## src/rtl/mux_tree_pipe_if.sv

```systemverilog
// Channel/select/result bundle for mux_tree_pipe.
// The master drives the channels and the select. The slave returns the tagged result.
interface mux_tree_pipe_if #(
    parameter int WIDTH = 8,
    parameter int N     = 8
);
    localparam int LVLS = $clog2(N);

    logic [N*WIDTH-1:0] din;
    logic [LVLS-1:0]    sel;
    logic               in_valid;
    logic               scan_en;
    logic [WIDTH-1:0]   dout;
    logic [LVLS-1:0]    dout_ch;
    logic               out_valid;

    modport master (
        output din, sel, in_valid, scan_en,
        input  dout, dout_ch, out_valid
    );

    modport slave (
        input  din, sel, in_valid, scan_en,
        output dout, dout_ch, out_valid
    );
endinterface

```

## src/rtl/mux_tree_pipe.sv

```systemverilog
// Pipelined N:1 mux tree: LVLS levels of registered 2:1 selection, each carrying a valid bit and a channel tag.
// Optional round-robin scan counter is enabled by defining MUX_TREE_SCAN_EN.
module mux_tree_pipe #(
    parameter int WIDTH = 8,
    parameter int N     = 8
) (
    input  logic           clk,
    input  logic           rst,
    mux_tree_pipe_if.slave bus
);
    localparam int LVLS = $clog2(N);

    logic [LVLS-1:0] esel;

`ifdef MUX_TREE_SCAN_EN
    logic [LVLS-1:0] scan_cnt;

    // Wraps from N-1 to 0 for free, because N is a power of two.
    always_ff @(posedge clk or posedge rst) begin
        if (rst)
            scan_cnt <= '0;
        else if (bus.in_valid && bus.scan_en)
            scan_cnt <= scan_cnt + 1'b1;
    end

    assign esel = bus.scan_en ? scan_cnt : bus.sel;
`else
    logic unused_scan_en;
    assign unused_scan_en = bus.scan_en;
    assign esel           = bus.sel;
`endif

    // The tree is a heap. Node i has children 2i and 2i+1. Leaves N..2N-1 are the channels.
    logic [WIDTH-1:0] node_q [1:N-1];
    logic [WIDTH-1:0] node   [1:2*N-1];
    logic [LVLS-1:0]  tag_q  [LVLS];
    logic [LVLS-1:0]  tag_in [LVLS];
    logic [LVLS-1:0]  vld_q;
    logic [LVLS-1:0]  vld_in;

    always_comb begin
        for (int i = 1; i < N; i++)
            node[i] = node_q[i];
        for (int k = 0; k < N; k++)
            node[N+k] = bus.din[k*WIDTH +: WIDTH];
    end

    always_comb begin
        tag_in[0] = esel;
        vld_in[0] = bus.in_valid;
        for (int j = 1; j < LVLS; j++) begin
            tag_in[j] = tag_q[j-1];
            vld_in[j] = vld_q[j-1];
        end
    end

    // NOTE: sequential state uses non-blocking assignments, so every level samples its predecessor's pre-edge value.
    always_ff @(posedge clk or posedge rst) begin
        if (rst) begin
            // NOTE: the data array is reset too, because dout must read 0 during reset, not stale data.
            for (int i = 1; i < N; i++)
                node_q[i] <= '0;
            for (int j = 0; j < LVLS; j++)
                tag_q[j] <= '0;
            vld_q <= '0;
        end else begin
            vld_q <= vld_in;
            for (int j = 0; j < LVLS; j++) begin
                if (vld_in[j]) begin
                    tag_q[j] <= tag_in[j];
                    // Level j owns heap nodes N>>(j+1) .. (N>>j)-1 and steers on tag bit j.
                    for (int i = N >> (j + 1); i < (N >> j); i++)
                        node_q[i] <= tag_in[j][j] ? node[2*i+1] : node[2*i];
                end
            end
        end
    end

    assign bus.dout      = node_q[1];
    assign bus.dout_ch   = tag_q[LVLS-1];
    assign bus.out_valid = vld_q[LVLS-1];
endmodule

```

## src/flat_wrapper.sv

```systemverilog
// flat-port wrapper written by rule: the top's interface ports become plain ports
module mux_tree_pipe_flat 
#(
    parameter int WIDTH = 8,
    parameter int N     = 8
)
  (clk, rst, bus_din, bus_sel, bus_in_valid, bus_scan_en, bus_dout, bus_dout_ch, bus_out_valid);
  mux_tree_pipe_if #(.WIDTH(WIDTH), .N(N)) bus_i ();
  input  logic clk;
  input  logic rst;
  input wire logic [$bits(bus_i.din)-1:0] bus_din;
  input wire logic [$bits(bus_i.sel)-1:0] bus_sel;
  input wire logic [$bits(bus_i.in_valid)-1:0] bus_in_valid;
  input wire logic [$bits(bus_i.scan_en)-1:0] bus_scan_en;
  output wire logic [$bits(bus_i.dout)-1:0] bus_dout;
  output wire logic [$bits(bus_i.dout_ch)-1:0] bus_dout_ch;
  output wire logic [$bits(bus_i.out_valid)-1:0] bus_out_valid;
  assign bus_i.din = bus_din;
  assign bus_i.sel = bus_sel;
  assign bus_i.in_valid = bus_in_valid;
  assign bus_i.scan_en = bus_scan_en;
  assign bus_dout = bus_i.dout;
  assign bus_dout_ch = bus_i.dout_ch;
  assign bus_out_valid = bus_i.out_valid;
  mux_tree_pipe #(.WIDTH(WIDTH), .N(N)) u_core (.clk(clk), .rst(rst), .bus(bus_i));
endmodule
```

## config.mk

```make
export PLATFORM = asap7
export DESIGN_NAME = mux_tree_pipe_flat
export DESIGN_NICKNAME = d
export VERILOG_FILES = /design/src/rtl/mux_tree_pipe_if.sv /design/src/rtl/mux_tree_pipe.sv /design/src/flat_wrapper.sv
export SDC_FILE = /design/constraint.sdc
export NUM_CORES = 1
export LEC_CHECK = 0
export BUFFER_PORTS_ARGS = -buffer_cell BUFx2_ASAP7_75t_R
export CAP_MARGIN = 30
export CORE_MARGIN = 0.5
export CORE_UTILIZATION = 48
export CORNER = BC
export CTS_BUF_LIST = BUFx2_ASAP7_75t_R
export DETAILED_ROUTE_END_ITERATION = 10
export PLACE_DENSITY = 0.78
export SYNTH_ARGS = -nofsm -noshare
export SYNTH_HDL_FRONTEND = slang
export SYNTH_SLANG_ARGS = --single-unit
```

## constraint.sdc

```tcl
# times in ps, capacitances in fF
create_clock -name clk -period 160 [get_ports clk]
set_input_delay 0 -clock clk [delete_from_list [all_inputs] [get_ports clk]]
set_output_delay 0 -clock clk [all_outputs]
set_load 1 [all_outputs]
```

==> summary.md, run 1 <==
| Metric | Value |
|---|---|
| Status | finished clean |
| CTS H-tree lvls | 3 |
| Kind of critical path | register to register |
| Fmax | 6782 MHz |
| Mean Syn Cell Area | 0.1418 um2 |
| XOR/XNOR Fraction of Synth Area | 0% |
| Largest family of logic cells by synthesized area | compound AO/OA/AOI/OAI gates |
| DRC errors left | 0 |
| Crit-path max FO | 18 |
| Synth Warn # | 1 |
| Clock skew | 4.118 ps |
| GP Congestion | 0.5379 |
| VDD IR max | 7037 uV |
| Post-CTS sizing | 0 |
| Final Core Density | 70.45% |
| Tmin final | 147.4 ps |
| Nets | between 700 and 800 |
| Leading area contributor after synthesis | DFFASRHQNx1 |
| Vias per Instance | approximately 5.8 |
| Die width | 11.44 um |
| Worst-Skew Late Latency | 46 ps |
| Clk pin slew, worst setup/hold paths | 25 ps |
| Crit start category | register |
| Clk sinks | 68 |
| M3 WL | 593 um |
| IO Count | 83 |
| Final wirelength | roughly 1100 um |
| Post-route ant nets | 0 |
| Min-Delay Path Class | primary input to register |
| Static Leak | around 35 nW |
| Req. time, crit path | 202 ps |
| Setup bufs post-CTS | 0 |
| Post-synthesis compound-gate area fraction | 26.02% |
| HPWL Detailed | 632.4 um |
| Fin Setup TNS | 0 ps |
| RSZ-0062 raised after global routing | false |
| Synth cell types | 16 |
| Crit path launch | u_core.vld_q[0] |
| MaxCap Viol Count | 0 |
| CP arrival | 190 ps |
| Die ar. | between 100 and 150 um2 |
| Initial DRC count | 68 |
| Hold Vio Cnt, Final | 0 |
| Rows | 38 |
| Max-slew violations | 0 |
| Drt wl/cell | about 1.4 um |
| Synth top area share | 49.25% |
| M4 routed WL | 95 um |
| Synthesis-stage register bit count | 68 |
| First-pass DRT Iterations | 3 |
| Largest net degree at the start of global routing | 69 |
| Final setup viols | 0 |
| Top sig layer | M5 |
| Slew margin rel. | 65.23% |
| Die Height | 11.44 um |
| Root buf cell | BUFx2 |
| Adder-cell share of the synthesized area | 0% |
| Crit Reg-Reg Startpoint | u_core.vld_q[0] |
| Vias in the first global route | 4032 |
| Global-route wire length before repair | around 1600 um |
| Post-DP Area | between 60 and 70 um2 |
| Worst hold start | bus_din[34] |
| Synth Instances | 369 |
| Vias after detailed routing | 4421 |
| P&R area growth vs syn | 43.18% |
| Slew @ Worst Pin | ~110 ps |
| Multi-input logic area | 19.30 um2 |
| CTS tree | done |
| Wire length on M2 | ~350 um |
| Fin crit share | between 90% and 100% |
| PD cells | 19880 nW/um2 |
| Ant diodes | 0 |
| Sequential share of the synthesized area | 49.25% |
| IO Port Bufs | 81 |
| Simple-gate portion of the synthesized area | 10.86% |
| Register area | 25.78 um2 |
| CP Capture Type | register |
| Synth area leaders | DFFASRHQNx1 49%, OA211x2 12%, NAND2x1 10% |
| Congestion Overflow GR | 0 |
| Total core area | 106.4 um2 |
| Layout cell share with drive strength beyond 1 | 54.08% |
| Post-Synthesis Cell Area | between 50 and 60 um2 |
| Hold_buf cts | 121 |
| Fillcell total | roughly 470 |
| GRT Overall Usage | 9.331% |
| Clock buffer count from CTS | 9 |
| Final instance area | 74.94 um2 |
| Initial core utilization | between 40 and 50% |
| Max Buffers Root-to-Sink | 2 |
[final timing paths]
path | endpoint | slack [ps] | depth (start not counted)
min in group asynchronous | u_core.bus.dout_ch[1] | 4 | 6
max reg2reg | u_core.node[104] | 13 | 3
min | u_core.node[74] | 2 | 6
max | u_core.node[104] | 13 | 3
min reg2reg | u_core.tag_in[0] | 39 | 1
max in group asynchronous | u_core.node[111] | 117 | 6
[power by group]
group          switching, W  internal [W]  total, W
logic              0.000210      0.000269  0.000480
clock network      0.000231     0.0000922  0.000323
registers         0.0000518      0.000635  0.000687
[registers in the layout (all words and copies together), names as in the netlist]
signal	flops
u_core.bus.dout	8
u_core.node	48
u_core.tag_in	6
u_core.vld_q	3
u_core.bus.dout_ch	3
[cell usage in the layout, fill, tap and decap left out, drive strengths merged]
master | synthesis | final
AND2 | 3 | 3
AO21 | 24 | 24
AOI21 | 35 | 35
BUF | 34 | 277
DFFASRHQN | 68 | 68
INV | 80 | 87
NAND2 | 62 | 62
OA21 | 6 | 6
OA211 | 56 | 56
TIEHI | 1 | 68
[cells in the mapped netlist, drive strengths merged]
library cell	n
OA211	56
DFFASRHQN	68
NAND2	62
BUF	34
OA21	6
AND2	3
AOI21	35
AO21	24
TIEHI	1
INV	80
[worst max-delay path, stage by stage (launching register included)]
cell	delay, ps
DFFASRHQNx1	46
INVx1	33
OA211x2	45
AO21x2	19
[stage by stage]
| step | total power [W] | instances | hold slack [ps] | worst slack [ps] |
|---|---|---|---|---|
| final | 0.001490 | 762 | 1.761 | 12.56 |
| after global routing | 0.001539 | 762 | 0.4122 | 8.508 |
| after CTS | 0.001447 | 710 | -22.25 | 16.10 |
| after detailed placement | 0.001061 | 573 | 16.17 | 20.41 |
| after global placement | 0.001054 | 573 | 16.13 | 20.87 |
| after floorplan | 0.001004 | 436 | -9.972 | 32.49 |
[cells by family after synthesis]
| logic type | Yosys count |
|---|---|
| buffers and inverters | 114 |
| and+or+nand+nor | 65 |
| AOI/OAI and AO/OA | 121 |
| other | 1 |
| DFF | 68 |
[per-layer routing]
metal,up-vias,GRT usage [%]
M7,-,0
M2,2368,19.16
M3,278,20.72
M5,0,3.329
M4,47,2.228
M6,0,0
M1,1728,-
[cell type report]
type	count	area share, %
Multi-Input combinational cell	186	25.76
Clock inverter	7	0.6031
Tap cell	76	2.957
Timing Repair Buffer	268	26.65
Sequential cell	68	34.40
Tie cell	68	3.969
Clock buffer	9	0.8755
Inverter	80	4.786
Power figures use the tool's default switching activity.
==> run 2: changes to the inputs <==
- PLACE_DENSITY: 0.78 -> 0.81
- clock period: 160 -> 120 ps (I/O delays scaled with it)
==> summary.md, run 2 (synthesis results as in run 1) <==
| Metric | Value |
|---|---|
| RSZ-0062 raised after global routing | true |
| Tmin final | 137.7 ps (-9.746 ps) |
| Final wirelength | 1164 um (+7.9%) |
| Die ar. | 130.9 um2 (unchanged) |
| Grt peak-use layer | M3 |
| Congestion Overflow GR | 0 (unchanged) |
| Vias per Instance | 5.892 (+1.6%) |
| Power Total | 0.002017 W (+35%) |
| Rows | 38 (unchanged) |
| Clock buffer count from CTS | 9 (unchanged) |
| Fillcell total | 463 (-1.1%) |
| Hold Vio Cnt, Final | 0 (unchanged) |
| DRC errors left | 0 (unchanged) |
| Flop-to-flop setup slack | -18 ps (-30 ps) |
| Initial core utilization | 49.20% (unchanged) |
| Drt wl/cell | 1.552 um (+9.6%) |
| CP arrival | 169 ps (-21 ps) |
| Vias after detailed routing | 4419 (-0.045%) |
| Final worst setup slack | -17.69 ps (-30.25 ps) |
| M2 Track Usage GR | 20.26% (+1.1 points) |
| Post-route ant nets | 0 (unchanged) |
| PD cells | 26560 nW/um2 (+34%) |
| Die width | 11.44 um (unchanged) |
| HPWL Detailed | 673.3 um (+6.5%) |
| MaxCap Viol Count | 0 (unchanged) |
| Initial DRC count | 113 (+66%) |
| Global-route wire length before repair | 1762 um (+8.0%) |
| Clock skew | 4.043 ps (-0.07549 ps) |
| Die Height | 11.44 um (unchanged) |
| Most common cell after layout, fill and taps aside | BUFx2 |
| Max-slew violations | 0 (unchanged) |
| Req. time, crit path | 151 ps (-51 ps) |
| Total core area | 106.4 um2 (unchanged) |
| Final setup viols | 24 (+24) |
| CTS tree | done |
| Layout cell share with drive strength beyond 1 | 54.75% (+0.67 points) |
| M4 GRT Util | 3.010% (+0.78 points) |
| Register area | 25.78 um2 (unchanged) |
| Worst-Skew Late Latency | 46 ps (about the same) |
| Crit start category | register |
| Multi-input logic area | 19.89 um2 (+3.0%) |
| CTS H-tree lvls | 3 (unchanged) |
| Max reg flops | 48 (unchanged) |
| Clk pin slew, worst setup/hold paths | 24 ps (about the same) |
| IO Port Bufs | 81 (unchanged) |
| CP Capture Type | register |
| Max Buffers Root-to-Sink | 2 (unchanged) |
| Fin Setup TNS | -297.1 ps (-297.1 ps) |
| Fin crit share | 114.7% (+23 points) |
| Vias in the first global route | 4090 (+1.4%) |
| Clk sinks | 68 (unchanged) |
| Crit-path max FO | 8 (-10) |
| Pre-CTS setup slack | -14.41 ps (-34.82 ps) |
| Slew @ Worst Pin | 59.03 ps (-52.25 ps) |
| M3 Resource Use GR | 23.11% (+2.4 points) |
| Violated checks | negative setup slack |
| Final Core Density | 71.38% (+0.93 points) |
| Largest net degree at the start of global routing | 26 (-62%) |
| Static Leak | 36.68 nW (+4.5%) |
| VDD IR max | 11350 uV (+61%) |
| P&R area growth vs syn | 45.07% |
| Slew margin rel. | 81.55% (+16 points) |
| Ant diodes | 0 (unchanged) |
| Min-Delay Path Class | primary input to register |
| First-pass DRT Iterations | 4 (+1) |
| Kind of critical path | register to register |
| Status | complete, but fails checks |
| Commonest cells after routing, fill and taps aside | 244 x BUFx2, 78 x INVx1, 68 x DFFASRHQNx1, 68 x TIEHIx1, 56 x OA211x2 |
| IO Count | 83 (unchanged) |
| GRT Overall Usage | 10.31% (+0.98 points) |
| Root buf cell | BUFx2 |
| GP Congestion | 0.5565 (+3.5%) |
| Fmax | 7263 MHz (+7.1%) |
| Nets | 741 (-1.5%) |
-- run 2: changes by cell type in the layout (fill, tap and decap cells not counted), sizes merged --
cell and change:
INV -3, BUF -9
-- run 2: cell type report --
cell class	count	share of cell area (%)
Sequential cell	68	33.95
Timing Repair Buffer	256	26.80
Multi-Input combinational cell	186	26.19
Inverter	80	4.724
Tie cell	68	3.917
Tap cell	76	2.919
Clock buffer	12	1.152
Clock inverter	3	0.2304
Timing Repair inverter	1	0.1152
-- run 2: power breakdown --
| group | internal [W] | leakage (nW) | total [W] | switching (W) |
|---|---|---|---|---|
| sequential | 0.000846 | 8.17 | 0.000921 | 0.0000752 |
| combinational | 0.000381 | 27.9 | 0.000675 | 0.000295 |
| clock | 0.000139 | 0.620 | 0.000420 | 0.000281 |
-- run 2: metrics by stage --
| step | cell area [um2] | hold WS (ps) | std cells |
|---|---|---|---|
| 3_5_place_dp | 62.04 | 13.61 | 577 |
| 2_1_floorplan | 55.36 | -9.972 | 436 |
| 4_1_cts | 72.81 | -21.45 | 718 |
| 3_3_place_gp | 62.04 | 15.15 | 577 |
| 6_report | 75.93 | 1.623 | 750 |
| 5_1_grt | 75.93 | 0.1609 | 750 |
-- run 2: path summary, 6_finish.rpt --
check,cells past startpoint,to,start
setup / recovery,5,u_core.node[102],u_core.tag_in[4]
hold / removal,6,u_core.node[72],bus_din[32]
setup reg to reg,5,u_core.node[102],u_core.tag_in[4]
hold reg to reg,1,u_core.tag_in[0],u_core.tag_in[3]
max in group asynchronous,6,u_core.node[101],rst
min in group asynchronous,6,u_core.node[65],rst
-- run 2: timing repair --
action,4_1_cts,5_1_grt
hold buffers,121,30
gates cloned,3,1
gates resized for setup,11,10
endpoints found under the hold margin,94,16
setup buffers,2,1
pin swaps,11,5
setup endpoints to repair,24,28
-- run 2: metal layers --
metal,routed length [um],vias up
M7,0,-
M6,0,0
M5,45,0
M4,104,62
M3,656,301
M2,358,2351
M1,-,1705
-- run 2: critical path, stage by stage, from the launching register on --
cell and delay (ps):
DFFASRHQNx1 45, BUFx6f 19, BUFx12f 16, NAND2x1 8, OA211x2 21, AO21x1 12
==> run 3: changes to the inputs <==
- PLACE_DENSITY: 0.81 -> 0.75
==> summary.md, run 3 (synthesis results as in run 1) <==
| Metric | Value |
|---|---|
| Clock skew | 3.840 ps (-0.2030 ps) |
| First-pass DRT Iterations | 3 (-1) |
| Fmax | 7500 MHz (+3.3%) |
| Ant diodes | 0 (unchanged) |
| Global-route wire length before repair | 1666 um (-5.4%) |
| Initial core utilization | 49.20% (unchanged) |
| Slew @ Worst Pin | 52.00 ps (-7.036 ps) |
| Register area | 25.78 um2 (unchanged) |
| PD cells | 26570 nW/um2 (about the same) |
| Max-slew violations | 0 (unchanged) |
| Pre-CTS setup slack | -8.061 ps (+6.348 ps) |
| Post-route ant nets | 0 (unchanged) |
| M3 WL | 589 um (-10%) |
| CP arrival | 167 ps (-2 ps) |
| Violated checks | negative setup slack |
| Multi-input logic area | 19.48 um2 (-2.1%) |
| VDD IR max | 9978 uV (-12%) |
| Most common cell after layout, fill and taps aside | BUFx2 |
| Worst path bufs/invs | 1 (-1) |
| Worst-Skew Late Latency | 46 ps (about the same) |
| Min-Delay Path Class | primary input to register |
| Worst hold start | bus_din[26] |
| Tmin final | 133.3 ps (-4.366 ps) |
| M4 routed WL | 100 um (-3.8%) |
| IO Port Bufs | 81 (unchanged) |
| Die Height | 11.44 um (unchanged) |
| Crit path launch | u_core.tag_in[4] |
| Kind of critical path | register to register |
| CP Capture Type | register |
| Clock buffer count from CTS | 9 (unchanged) |
| Fin crit share | 111.1% (-3.6 points) |
| DRC errors left | 0 (unchanged) |
| Vias in the first global route | 4032 (-1.4%) |
| Delay-heaviest family, CP | flip-flops |
| Largest net degree at the start of global routing | 35 (+35%) |
| Max incr delay on CP | 51 ps (+6 ps) |
| Final Core Density | 71.41% (about the same) |
| Rows | 38 (unchanged) |
| Total core area | 106.4 um2 (unchanged) |
| Slowest library cell on the worst path | DFFASRHQNx1 |
| Req. time, crit path | 154 ps (+2 ps) |
| Wire length on M2 | 372 um (+3.9%) |
| Congestion Overflow GR | 0 (unchanged) |
| Layout cell share with drive strength beyond 1 | 54.78% (about the same) |
| Static Leak | 36.13 nW (-1.5%) |
| Vias per Instance | 5.687 (-3.5%) |
| Crit Reg-Reg Startpoint | u_core.tag_in[4] |
| MaxCap Viol Count | 0 (unchanged) |
| Drt wl/cell | 1.437 um (-7.4%) |
| Final worst setup slack | -13.33 ps (+4.366 ps) |
| Hold Slack | 1.348 ps (-0.2748 ps) |
| Root buf cell | BUFx2 |
| RSZ-0062 raised after global routing | true |
| Max reg flops | 48 (unchanged) |
| CTS H-tree lvls | 3 (unchanged) |
| Clk sinks | 68 (unchanged) |
| HPWL Detailed | 653.8 um (-2.9%) |
| Crit-path max FO | 16 (+8) |
| Crit start category | register |
| Clk pin slew, worst setup/hold paths | 25 ps (about the same) |
| Commonest cells after routing, fill and taps aside | 260 x BUFx2, 78 x INVx1, 68 x DFFASRHQNx1, 68 x TIEHIx1, 59 x NAND2x1 |
| Nets | 756 (+2.0%) |
| Final setup viols | 26 (+8.3%) |
| Fillcell total | 456 (-1.5%) |
| CTS tree | done |
| Sequence of cells on the critical path | BUFx6f > NAND2x1 > OA211x2 > AO21x2 |
| IO Count | 83 (unchanged) |
| Die ar. | 130.9 um2 (unchanged) |
| Initial DRC count | 104 (-8.0%) |
| GP Congestion | 0.5482 (-1.5%) |
| Max Buffers Root-to-Sink | 2 (unchanged) |
| Vias after detailed routing | 4356 (-1.4%) |
| P&R area growth vs syn | 45.13% (about the same) |
| GRT Overall Usage | 9.482% (-0.82 points) |
| Fin Setup TNS | -228.6 ps (+68.47 ps) |
| Hold Vio Cnt, Final | 0 (unchanged) |
| Slew margin rel. | 83.75% (+2.2 points) |
| Status | complete, but fails checks |
| Final wirelength | 1101 um (-5.4%) |
| Die width | 11.44 um (unchanged) |
## run 3: changes by cell type in the layout (fill, tap and decap cells not counted), sizes merged
cell  previous run  this run
INV             84        86
BUF            268       282
## run 3: path summary, 6_finish.rpt
kind | end | slack [ps] | cells past startpoint
min reg2reg | u_core.tag_in[0] | 38 | 1
max | u_core.node[97] | -13 | 4
max reg2reg | u_core.node[97] | -13 | 4
min | u_core.node[82] | 1 | 6
max in group asynchronous | u_core.node[68] | 92 | 6
min in group asynchronous | u_core.tag_in[5] | 5 | 6
## run 3: timing repair
action | 4_1_cts | 5_1_grt
gates cloned | 0 | 1
pin swaps | 2 | 13
hold buffers | 123 | 46
setup buffers | 2 | 1
endpoints found under the setup margin | 24 | 26
hold endpoints to repair | 104 | 24
gates resized for setup | 0 | 6
## run 3: metrics by stage
step | instance area (um2) | total power, W | instances
floorplan | 55.36 | 0.001339 | 436
global placement | 61.86 | 0.001415 | 577
detailed placement | 61.86 | 0.001424 | 577
CTS | 72.14 | 0.001954 | 718
global route | 75.96 | 0.002080 | 766
finish | 75.96 | 0.002018 | 766
## run 3: layout make-up
| class | instances | share of cell area, % |
|---|---|---|
| clock buffers | 10 | 0.9597 |
| clock inverters | 6 | 0.5374 |
| inverters | 80 | 4.722 |
| multi-input cells | 186 | 25.64 |
| flip-flops and latches | 68 | 33.93 |
| well taps | 76 | 2.917 |
| tie cells | 68 | 3.916 |
| repair buffers | 272 | 27.37 |
## run 3: per-layer routing
layer | GRT usage, % | share of wire [%] | vias to the layer above
M4 | 3.040 | 9.1 | 52
M3 | 19.82 | 53 | 261
M7 | 0 | 0 | -
M5 | 3.360 | 3.5 | 0
M6 | 0 | 0 | 0
M2 | 20.30 | 34 | 2307
M1 | - | - | 1736
## run 3: where the power goes
| part | internal, W | total [W] | leakage [nW] | switching, W |
|---|---|---|---|---|
| Clock | 0.000133 | 0.000439 | 0.696 | 0.000306 |
| Sequential | 0.000846 | 0.000918 | 8.17 | 0.0000725 |
| Combinational | 0.000376 | 0.000661 | 27.3 | 0.000286 |
## run 3: worst reg2reg max path: stages, from the launching register on
cell         delay (ps)
DFFASRHQNx1          51
BUFx6f               22
NAND2x1              15
OA211x2              21
AO21x2               12
